==> config.mk <==
export PLATFORM = ihp-sg13g2
export DESIGN_NAME = fp16_decoder
export DESIGN_NICKNAME = d
export VERILOG_FILES = /design/src/rtl/fp16_decoder.sv
export SDC_FILE = /design/constraint.sdc
export NUM_CORES = 1
export LEC_CHECK = 0
export ABC_AREA = 1
export ABC_CLOCK_PERIOD_IN_PS = 2800
export BUFFER_PORTS_ARGS = -buffer_cell sg13g2_buf_2
export CAP_MARGIN = 20
export CORE_ASPECT_RATIO = 0.8
export CORE_MARGIN = 25
export CORE_UTILIZATION = 35
export CTS_BUF_LIST = sg13g2_buf_2 sg13g2_buf_4 sg13g2_buf_8
export DETAILED_ROUTE_END_ITERATION = 10
export GPL_TIMING_DRIVEN = 0
export PLACE_DENSITY = 0.57
export SLEW_MARGIN = 20
export SYNTH_ARGS = -nofsm -noshare
export SYNTH_HDL_FRONTEND = slang
export SYNTH_SLANG_ARGS = --single-unit
==> constraint.sdc <==
create_clock -name clk -period 2.8 [get_ports clk]
set_input_delay 0.84 -clock clk [delete_from_list [all_inputs] [get_ports clk]]
set_output_delay 0.84 -clock clk [all_outputs]
set_load 0.02 [all_outputs]
==> src/rtl/fp16_decoder.sv <==
// rtl/fp16_decoder.sv - binary16 to signed 16-bit integer converter (truncate toward zero)
// Serial shifter aligns the magnitude one bit per clock.
module fp16_decoder (
    input  logic        clk,
    input  logic        reset,
    input  logic [15:0] dataIn,
    input  logic        R_I,
    output logic [15:0] dataOut,
    output logic        R_O,
    output logic        REG_ERROR,
    output logic        busy
);

    typedef enum logic [2:0] {IDLE, UNPACK, SHIFT, SIGN, DONE} state_t;

    state_t      state_q, state_d;
    logic [15:0] opnd_q, opnd_d;
    logic [15:0] mag_q, mag_d;
    logic [3:0]  k_q, k_d;
    logic        left_q, left_d;
    logic        err_q, err_d;
    logic [15:0] dout_q, dout_d;
    logic        r_o_q, r_o_d;
    logic        reg_err_q, reg_err_d;

    logic [4:0]  exp_w;
    logic [9:0]  frac_w;
    logic        sign_w;

    assign exp_w  = opnd_q[14:10];
    assign frac_w = opnd_q[9:0];
    assign sign_w = opnd_q[15];

    always_comb begin
        state_d   = state_q;
        opnd_d    = opnd_q;
        mag_d     = mag_q;
        k_d       = k_q;
        left_d    = left_q;
        err_d     = err_q;
        dout_d    = dout_q;
        r_o_d     = 1'b0;
        reg_err_d = 1'b0;
        case (state_q)
            IDLE: begin
                if (R_I) begin
                    opnd_d  = dataIn;
                    state_d = UNPACK;
                end
            end
            UNPACK: begin
                mag_d  = 16'h0000;
                k_d    = 4'd0;
                left_d = 1'b0;
                err_d  = 1'b0;
                // Biased exponent 15..24 needs right alignment, 25..29 left alignment.
                if (exp_w == 5'd31) begin
                    err_d = 1'b1;
                end else if (exp_w >= 5'd15 && exp_w <= 5'd24) begin
                    mag_d = {5'b00000, 1'b1, frac_w};
                    k_d   = 4'(5'd25 - exp_w);
                end else if (exp_w >= 5'd25 && exp_w <= 5'd29) begin
                    mag_d  = {5'b00000, 1'b1, frac_w};
                    k_d    = 4'(exp_w - 5'd25);
                    left_d = 1'b1;
                end else if (exp_w == 5'd30) begin
                    if (sign_w && frac_w == 10'd0) begin
                        mag_d  = 16'h0400;
                        k_d    = 4'd5;
                        left_d = 1'b1;
                    end else begin
                        err_d = 1'b1;
                    end
                end
                state_d = (k_d != 4'd0) ? SHIFT : SIGN;
            end
            SHIFT: begin
                mag_d = left_q ? {mag_q[14:0], 1'b0} : {1'b0, mag_q[15:1]};
                k_d   = k_q - 4'd1;
                if (k_q == 4'd1) begin
                    state_d = SIGN;
                end
            end
            SIGN: begin
                if (err_q) begin
                    mag_d = 16'h0000;
                end else if (sign_w) begin
                    mag_d = ~mag_q + 16'd1;
                end
                state_d = DONE;
            end
            DONE: begin
                dout_d    = mag_q;
                r_o_d     = 1'b1;
                reg_err_d = err_q;
                state_d   = IDLE;
            end
            default: state_d = IDLE;
        endcase
    end

    always_ff @(posedge clk) begin
        if (reset) begin
            state_q   <= IDLE;
            opnd_q    <= 16'h0000;
            mag_q     <= 16'h0000;
            k_q       <= 4'd0;
            left_q    <= 1'b0;
            err_q     <= 1'b0;
            dout_q    <= 16'h0000;
            r_o_q     <= 1'b0;
            reg_err_q <= 1'b0;
        end else begin
            state_q   <= state_d;
            opnd_q    <= opnd_d;
            mag_q     <= mag_d;
            k_q       <= k_d;
            left_q    <= left_d;
            err_q     <= err_d;
            dout_q    <= dout_d;
            r_o_q     <= r_o_d;
            reg_err_q <= reg_err_d;
        end
    end

    assign dataOut   = dout_q;
    assign R_O       = r_o_q;
    assign REG_ERROR = reg_err_q;
    assign busy      = (state_q != IDLE);

endmodule

==> results of run 1 <==
[final cells by class]
| cell class | instances | area, um^2 |
|---|---|---|
| Sequential cell | 59 | 2890 |
| Clock inverter | 5 | 27.22 |
| Multi-Input combinational cell | 256 | 2400 |
| Clock buffer | 17 | 401.0 |
| Tie cell | 59 | 428.2 |
| Buffer | 21 | 172.4 |
| Fill cell | 1045 | 9125 |
| Inverter | 62 | 337.5 |
| Timing Repair Buffer | 59 | 493.5 |
[registers in the layout, summed over array words and instances (netlist names)]
| register | count |
|---|---|
| state_q | 3 |
| dataOut | 16 |
| opnd_q | 16 |
| k_q | 4 |
| left_q | 1 |
| err_q | 1 |
| mag_q | 16 |
| R_O | 1 |
| REG_ERROR | 1 |
[worst reg2reg max path: stages, from the launching register on]
cell and delay [ps]:
dfrbpq_1 210, inv_1 70, nor2_2 60, buf_1 160, inv_1 150, nor3_2 260, a221oi_1 150, buf_2 130
buf_1 160, inv_1 130, buf_2 120, buf_1 180, a221oi_1 90, a221oi_1 150
[placed cells by master (no fill, tap or decap), drive strengths merged]
cell type / instances
a21o: 1
a21oi: 51
a221oi: 21
a22oi: 2
and2: 1
and3: 1
buf: 97
dfrbpq: 59
inv: 67
nand2: 42
nand2b: 2
nand3: 18
nand3b: 1
nand4: 3
nor2: 26
nor2b: 2
nor3: 16
nor4: 6
o21ai: 59
tiehi: 59
xnor2: 2
xor2: 2
[kinds of logic (layout without fill, tap and decap cells)]
kind of cell / Yosys count / in the layout / synth area share [%]
AOI/OAI and AO/OA: 134 / 134 / 23.12
xor gates and xnor gates: 4 / 4 / 0.9997
buffers and inverters: 83 / 164 / 8.779
DFF: 59 / 59 / 49.77
other: 1 / 59 / 0.1250
and+or+nand+nor: 118 / 118 / 17.21
[metal layers]
layer / wire length (um) / track usage (%) / vias up
Metal1: - / - / 1640
Metal2: 5996 / 12.95 / 1349
Metal3: 5981 / 9.375 / 84
Metal4: 506 / 0.1703 / 0
Metal5: 0 / 0 / -
[where the power goes]
group	switching, mW	internal (mW)
Combinational	0.413	0.215
Clock	0.252	0.446
Sequential	0.0931	1.35
Total	0.758	2.01
[path summary, 6_finish.rpt]
check	start	to	slack, ps	depth (start not counted)
hold / removal	dataOut[7]	dataOut[7]	280	2
hold reg to reg	dataOut[7]	dataOut[7]	280	2
setup / recovery	state_q[1]	mag_q[10]	630	13
setup reg to reg	state_q[1]	mag_q[10]	630	13
==> results.ini, run 1 <==
[outcome]
status = finished with violations
violations = fanout limit

[place]
placed_cell_area_um2 = 6722
gp_congestion = 0.4860
post-place-ws_ps = 674.6
portBuffers = 36
place_hpwl_mm = 10.08
dp.cells = 516

[clock_tree]
cts_tree = done
clkTransAtPathRegs_ps = 30
clock_path_buffers = 2
cts_setup_buffers = 0
cts.sinks = 59
htreeDepth = 4
cts-resized-gates = 0
clkLatencyLatePin_ps = 230
ctsHoldBuffers = 0
clock-root-buffer = buf_8
numCtsBuffers = 17

[yosys]
synth_top_area_share_pct = 49.77
ys_ff_latch = 59
synthTopCellsByArea = dfrbpq_1, o21ai_1, a21oi_1, inv_1, a221oi_1
ys.flop_type = dfrbpq_1
ys_seq_area_share_pct = 49.77
syn_inst = 399
yosysMostFrequentCell = inv_1
yosysWarnings = 1
synth_area_um2 = 5808
yosys.cell_types.count = 27
synth_area_leader_cell = dfrbpq_1
yosys-top-cells-count = inv_1, dfrbpq_1, o21ai_1
syn_avg_cell_area_um2 = 14.56

[sta]
drv_slew = 0
setup-tns-final_ps = 0
slew_headroom_pct = 88.74
fin_crit_ps = 2167
drv_fanout = 1
finalHoldWorstSlack_ps = 282.1
fin_ws_ps = 633.0
setup-violations-final = 0
grt_setup_unrepaired = false
fmax_ghz = 0.4615
fin_crit_sh_pct = 77.39
hold_viol_final = 0
fin_skew_ps = 6.064
worstMarginPinSlew_ps = 282.4

[global_route]
grt_overflow_total = 0
grt_max_degree = 17
grt_pass1_vias = 3155
antenna_found_initial = 0
grt_pass1_wl_mm = 19.66
grt_usage_pct = 5.523

[power]
power_density_nw_per_um2 = 387.0
p_leak_nw = 593.9
peakVddDrop_mv = 5.894
power.total_mw = 2.767

[worst_hold_path]
hold_class = flip-flop to flip-flop

[die]
core_area_um2 = 16280
die_h_um = 165.2
start_util_pct = 35.69
dieArea_um2 = 32060
io_pins = 38
rows = 30
die_w_um = 194.0
tapCellCount = 0

[routing]
ant_nets = 0
dr.pass1.iters = 4
via_per_inst = 5.712
drc = 0
drt_wl_total_mm = 12.48
drt_iter0_drc = 270
vias = 3073
wire_per_inst_um = 23.20

[final_layout]
layoutNonFillerInstCount = 538
postLayoutCoreUtil_pct = 43.94
layout-drive-gt1-share_pct = 11.52
final_cell_area_um2 = 7151
antennaDiodeCount = 0
layout.nets = 554
syn2layout_area_growth_pct = 23.12

[setup_path]
cp_data_arrival_time_ps = 2240
slowest_stage = nor3_2
critical_path_buf_inv_count = 8
endpoint_kind = flip-flop
crit_family = buffers and inverters
critPathRequiredTime_ps = 2880
start_kind = flip-flop
critPathKind = flip-flop to flip-flop
critPathMaxStageDelay_ps = 260
cp_max_fo = 8
path_cells = inv_1 -> nor2_2 -> buf_1 -> inv_1 -> nor3_2 -> a221oi_1 -> buf_2 -> buf_1 -> inv_1 -> buf_2 -> buf_1 -> a221oi_1 -> a221oi_1

[flow_run]
drv_cap = 0

Note: power is estimated with default switching activity, not from simulation.
==> run 2: changes to the inputs <==
- ABC_AREA: 1 -> 0
- ABC_CLOCK_PERIOD_IN_PS: 2800 -> 2000
- clock period: 2.8 -> 2 ns (I/O delays scaled with it)
==> run 2 against run 1 <==
The flow still finishes with violations (fanout limit); hold slack improved by 12 ps; via count increased by 7.6%; clock-buffer cell count unchanged; routed wire length increased by 11%; maximum frequency increased by 29%; cell area increased by 6.3%; sequential power increased by 39%; clock power increased by 40%; final cell count increased by 5.6%; critical path type unchanged.
==> results.ini, run 2 <==
[sta]
fin_ws_ps = 317.5  ; -315.4 ps
setup-violations-final = 0  ; unchanged
fin_skew_ps = 3.675  ; -2.388 ps
setup-tns-final_ps = 0  ; unchanged
slew_headroom_pct = 87.15  ; -1.6 points
fin_crit_ps = 1682  ; -484.6 ps
drv_fanout = 1  ; unchanged
worstMarginPinSlew_ps = 322.3  ; +39.86 ps
fmax_ghz = 0.5944  ; +29%
hold_viol_final = 0  ; unchanged
grt_setup_unrepaired = false
fin_crit_sh_pct = 84.12  ; +6.7 points
drv_slew = 0  ; unchanged
finalHoldWorstSlack_ps = 294.4  ; +12.27 ps

[die]
io_pins = 38  ; unchanged
tapCellCount = 0  ; unchanged
dieArea_um2 = 33750  ; +5.3%
core_area_um2 = 17380  ; +6.8%
start_util_pct = 35.88  ; +0.19 points
rows = 31  ; +3.3%
die_h_um = 169.4  ; +2.5%
die_w_um = 199.2  ; +2.7%

[setup_path]
cp_max_fo = 8  ; unchanged
start_kind = flip-flop
crit_path_frequent_cell = buf_1
endpoint_kind = flip-flop
path_cells = buf_8 -> buf_1 -> nor2b_1 -> nand4_1 -> a21oi_1 -> buf_4 -> buf_1 -> a22oi_1 -> a221oi_1
critPathMaxStageDelay_ps = 200  ; -60 ps
slowest_stage = nand4_1
cp_data_arrival_time_ps = 1750  ; -490 ps
critPathRequiredTime_ps = 2070  ; -810 ps
critPathKind = flip-flop to flip-flop

[routing]
wl_metal4_um = 531  ; +4.9%
vias = 3308  ; +7.6%
metal2_length_mm = 6.752  ; +13%
wl_metal3_mm = 6.582  ; +10%
drc = 0  ; unchanged
via_per_inst = 5.824  ; +2.0%
wire_per_inst_um = 24.41  ; +5.2%
dr.pass1.iters = 4  ; unchanged
drt_iter0_drc = 212  ; -21%
drt_wl_total_mm = 13.87  ; +11%
ant_nets = 0  ; unchanged

[outcome]
status = finished with violations
violations = fanout limit

[place]
placed_cell_area_um2 = 7172  ; +6.7%
place_hpwl_mm = 10.96  ; +8.8%
gp_congestion = 0.4823  ; -0.76%
post-place-ws_ps = 134.4  ; -540.2 ps
portBuffers = 36  ; unchanged

[final_layout]
syn2layout_area_growth_pct = 21.88
final_cell_area_um2 = 7601  ; +6.3%
antennaDiodeCount = 0  ; unchanged
final_cell_mix = nand2_1, dfrbpq_1, tiehi, a21oi_1, buf_2
layout-drive-gt1-share_pct = 12.85  ; +1.3 points
layout.nets = 584  ; +5.4%
layout_commonest_cell = nand2_1
nFillCells = 1093  ; +4.6%

[yosys]
synth_compound_area_share_pct = 18.82  ; -4.3 points
ys.flop_type = dfrbpq_1
synth_top_area_share_pct = 46.35  ; -3.4 points
yosysWarnings = 1  ; unchanged
yosys-top-cells-count = nand2_1, dfrbpq_1, a21oi_1
syn_avg_cell_area_um2 = 14.64  ; +0.57%
syn_inst = 426  ; +6.8%
synth_comb_area_leader = simple AND/OR/NAND/NOR gates
synth_area_um2 = 6236  ; +7.4%
synthMuxAreaShare_pct = 1.164  ; +1.2 points
synth_simple_gate_area_share_pct = 26.80  ; +9.6 points
synthTopCellsByArea = dfrbpq_1, nand2_1, a21oi_1, o21ai_1, nor2_1
yosys.cell_types.count = 33  ; +22%
yosysMostFrequentCell = nand2_1
ys_ff_latch = 59  ; unchanged
synth_area_leader_cell = dfrbpq_1
synthXorXnorAreaFrac_pct = 0.6983  ; -0.30 points
ys_seq_area_share_pct = 46.35  ; -3.4 points

[clock_tree]
htreeDepth = 4  ; unchanged
clock-root-buffer = buf_8
clock_path_buffers = 2  ; unchanged
numCtsBuffers = 17  ; unchanged
clkTransAtPathRegs_ps = 30  ; about the same
cts.sinks = 59  ; unchanged
cts_setup_buffers = 0  ; unchanged
cts_tree = done
cts-resized-gates = 0  ; unchanged
ctsHoldBuffers = 0  ; unchanged
clkLatencyLatePin_ps = 220  ; about the same

[power]
peakVddDrop_mv = 5.064  ; -14%
p_leak_nw = 640.1  ; +7.8%
p_seq_share_pct = 47.0  ; -5.1 points
power_density_nw_per_um2 = 559.5  ; +45%
switching_share_pct = 30.13  ; +2.7 points
clockPowerShare_pct = 22.9  ; -2.3 points
switchingPower_mw = 1.281  ; +69%
internal-power_mw = 2.970  ; +48%
combPwrFrac_pct = 30.1  ; +7.4 points

[global_route]
grt_max_degree = 17  ; unchanged
grt_overflow_total = 0  ; unchanged
antenna_found_initial = 0  ; unchanged
grt_usage_pct = 5.852  ; +0.33 points
grt_pass1_wl_mm = 22.42  ; +14%
grt_pass1_vias = 3458  ; +9.6%

[flow_run]
drv_cap = 0  ; unchanged

[worst_hold_path]
hold_class = flip-flop to flip-flop

## run 2: path summary, 6_finish.rpt
check / startpoint / slack (ps) / depth (start not counted) / endpoint
worst max-delay path: opnd_q[14] / 320 / 9 / mag_q[3]
worst min-delay path: dataOut[9] / 290 / 2 / dataOut[9]
worst max register to register: opnd_q[14] / 320 / 9 / mag_q[3]
worst min register to register: dataOut[9] / 290 / 2 / dataOut[9]
## run 2: cells by family (layout without fill, tap and decap cells)
family,Yosys count,in the layout
AO/OA/AOI/OAI,118,118
XOR/XNOR,3,3
buffers and inverters,44,128
flip-flops,59,59
multiplexers,4,4
other,1,59
AND/OR/NAND/NOR,197,197
## run 2: layer usage
layer   part of all wire (%)  global-route usage [%]
Metal2                    49                   13.79
Metal3                    47                   9.973
Metal4                   3.8                 0.03966
Metal5                     0                       0
## run 2: final cells by class
type	count	area [um^2]	area share, %
clock buffer	17	401.0	5.276
inverter	15	81.65	1.074
clock inverter	5	27.22	0.3581
sequential	59	2890	38.03
buffer	29	295.7	3.891
tie	59	428.2	5.634
multi-input combinational	322	2961	38.96
timing repair buffer	62	515.3	6.780
## run 2: metrics by stage
step           util [%]  instances  power (mW)
6_report          43.73        568       4.252
3_5_place_dp      41.27        546       3.269
3_3_place_gp      40.18        520       3.193
4_1_cts           43.73        568       4.261
5_1_grt           43.73        568       4.502
2_1_floorplan         -        484       2.881
## run 2: worst max-delay path: cells and delay by family, from the launching register on
family | cells | cell delay [ps]
flops | 1 | 180
simple gates | 2 | 340
compound gates | 3 | 470
buf+inv | 4 | 530
## run 2: power groups by stage
stage	sequential, mW	clock, mW	combinational (mW)
2_1_floorplan	1.96	0	0.920
3_3_place_gp	2.01	0	1.18
3_5_place_dp	2.02	0	1.25
4_1_cts	2.00	0.998	1.26
5_1_grt	2.03	1.05	1.42
6_report	2.00	0.975	1.28
==> run 3: changes to the inputs <==
- ABC_AREA: 0 -> 1
- ABC_CLOCK_PERIOD_IN_PS: 2000 -> 1400
- PLACE_DENSITY: 0.57 -> 0.59
- clock period: 2 -> 1.4 ns (I/O delays scaled with it)
==> run 3 against run 2 <==
First-iteration DRC count decreased by 7.5%; largest cell class is now flip-flops and latches; global-route usage decreased by 0.14 points; via count decreased by 1.8%; the run ends with fanout limit, setup timing unresolved; utilization increased by 3.3 points; sequential power increased by 44%; flip-flop and latch count unchanged; die area decreased by 5.0%; non-clock buffer count increased by 22; register-to-register slack got worse by 390 ps; setup slack got worse by 390 ps; final cell count increased by 2.3%.
==> results.ini, run 3 (synthesized netlist as in run 1, its figures left out) <==
[outcome]
status = finished with violations
violations = fanout limit, setup timing

[final_layout]
antennaDiodeCount = 0  ; unchanged
syn2layout_area_growth_pct = 31.71
layout-drive-gt1-share_pct = 18.42  ; +5.6 points
layout_commonest_cell = buf_1
final_cell_mix = buf_1, tiehi, o21ai_1, inv_1, buf_2
final_cell_area_um2 = 7650  ; +0.64%
layout.nets = 587  ; +0.51%
nFillCells = 1002  ; -8.3%

[global_route]
grt_max_degree = 17  ; unchanged
grt_pass1_vias = 3272  ; -5.4%
grt_pass1_wl_mm = 20.33  ; -9.3%
antenna_found_initial = 0  ; unchanged
grt_usage_pct = 5.712  ; -0.14 points
grt_overflow_total = 0  ; unchanged

[die]
rows = 30  ; -3.2%
die_w_um = 194.0  ; -2.6%
die_h_um = 165.2  ; -2.5%
dieArea_um2 = 32060  ; -5.0%
io_pins = 38  ; unchanged
start_util_pct = 35.69  ; -0.19 points
tapCellCount = 0  ; unchanged
core_area_um2 = 16280  ; -6.4%

[routing]
wire_per_inst_um = 22.59  ; -7.5%
metal2_length_mm = 6.289  ; -6.9%
drc = 0  ; unchanged
vias = 3248  ; -1.8%
wl_metal4_um = 528  ; -0.56%
drt_iter0_drc = 196  ; -7.5%
ant_nets = 0  ; unchanged
wl_metal3_mm = 6.303  ; -4.2%
dr.pass1.iters = 4  ; unchanged
via_per_inst = 5.590  ; -4.0%
drt_wl_total_mm = 13.12  ; -5.4%

[setup_path]
endpoint_kind = flip-flop
critPathRequiredTime_ps = 1500  ; -570 ps
ff2ff_setup_slack_ps = -70  ; -390 ps
start_kind = flip-flop
crit_family = simple AND/OR/NAND/NOR gates
r2r_cells = 10  ; +1
r2r_start = mag_q[0]
reg2reg_to = mag_q[14]
critPathMaxStageDelay_ps = 190  ; about the same
path_cells = nor2_2 -> nand4_1 -> nor3_2 -> nand4_1 -> nor3_2 -> nand3_1 -> buf_2 -> nand2_1 -> nand3_1 -> a21oi_1
critPathKind = flip-flop to flip-flop
critical_path_buf_inv_count = 1  ; -3
cp_data_arrival_time_ps = 1580  ; -170 ps
slowest_stage = dfrbpq_2
cp_max_fo = 4  ; -4

[sta]
finalHoldWorstSlack_ps = 284.3  ; -10.08 ps
fin_crit_ps = 1474  ; -208.1 ps
fin_ws_ps = -74.38  ; -391.9 ps
fmax_ghz = 0.6783  ; +14%
worstMarginPinSlew_ps = 231.0  ; -91.30 ps
slew_headroom_pct = 90.79  ; +3.6 points
fin_skew_ps = 5.231  ; +1.555 ps
drv_fanout = 1  ; unchanged
fin_crit_sh_pct = 105.3  ; +21 points
grt_setup_unrepaired = true
setup-violations-final = 5  ; +5
hold_viol_final = 0  ; unchanged
drv_slew = 0  ; unchanged

[place]
placed_cell_area_um2 = 6726  ; -6.2%
place_hpwl_mm = 9.902  ; -9.7%
portBuffers = 36  ; unchanged
gp_congestion = 0.4845  ; +0.46%

[power]
peakVddDrop_mv = 7.436  ; +47%
power_density_nw_per_um2 = 794.9  ; +42%
power.total_mw = 6.080  ; +43%
p_leak_nw = 571.7  ; -11%

[worst_hold_path]
min_to = dataOut[13]
hold_path_depth = 2  ; unchanged
hold_start = dataOut[13]
hold_class = flip-flop to flip-flop

[clock_tree]
cts.sinks = 59  ; unchanged
clock_path_buffers = 2  ; unchanged
numCtsBuffers = 17  ; unchanged
cts_tree = done
htreeDepth = 4  ; unchanged
clock-root-buffer = buf_8
clkTransAtPathRegs_ps = 30  ; about the same
ctsHoldBuffers = 0  ; unchanged
clkLatencyLatePin_ps = 230  ; about the same

[flow_run]
drv_cap = 0  ; unchanged

run 3: changes by cell type in the layout (fill, tap and decap cells not counted), sizes merged, moves of 4 or more:
cell,before,now
a21oi,58,51
a221oi,13,21
a22oi,10,2
and2,5,1
buf,108,140
inv,20,67
mux2,4,0
nand2,93,42
nand3,11,18
nor2b,15,2
o21ai,33,59
run 3: final cells by class:
| type | count | area [um^2] | share of cell area [%] |
|---|---|---|---|
| tie | 59 | 428.2 | 5.598 |
| clock buffer | 27 | 491.7 | 6.428 |
| clock inverter | 5 | 27.22 | 0.3558 |
| inverter | 62 | 375.6 | 4.910 |
| multi-input combinational | 256 | 2419 | 31.62 |
| sequential | 59 | 2903 | 37.95 |
| buffer | 21 | 186.9 | 2.443 |
| timing repair buffer | 92 | 818.3 | 10.70 |
run 3: how the worst max path moves through the flow:
stage	startpoint	end	depth (start not counted)
after floorplan	mag_q[0]	mag_q[15]	10
after global placement	state_q[1]	mag_q[10]	10
after detailed placement	state_q[1]	mag_q[8]	13
after CTS	mag_q[1]	mag_q[14]	10
after global routing	mag_q[0]	mag_q[13]	10
final	mag_q[0]	mag_q[14]	10
run 3: where the power goes:
group / total, mW / switching, mW / internal, mW
Combinational: 1.63 / 0.965 / 0.666
Sequential: 2.88 / 0.175 / 2.70
Clock: 1.57 / 0.542 / 1.03
Total: 6.08 / 1.68 / 4.40
run 3: routing by layer:
layer   up-vias  global-route usage (%)  share of wire (%)
Metal2     1421                   13.49                 48
Metal5        -                       0                  0
Metal3      104                   9.649                 48
Metal4        0                  0.1419                4.0
Metal1     1723                       -                  -
run 3: worst min-delay path, cell delays in order (launching register included):
cell      delay, ps
dfrbpq_1        170
inv_1            30
a21oi_1          50
run 3: per-stage QoR:
stage / setup WS [ps] / instances / util [%] / setup TNS [ps]
2_1_floorplan: -26.92 / 457 / - / -26.92
3_3_place_gp: -356.2 / 493 / 40.30 / -5606
5_1_grt: -141.9 / 581 / 47.00 / -628.5
4_1_cts: -84.22 / 565 / 45.92 / -217.2
6_report: -74.38 / 581 / 47.00 / -244.0
3_5_place_dp: -705.3 / 516 / 41.33 / -10860
run 3: repair_timing:
action	in CTS	in global routing
setup buffers	17	17
gates resized for setup	27	21
hold endpoints to repair	0	0
pin swaps	12	18
setup endpoints to repair	21	16
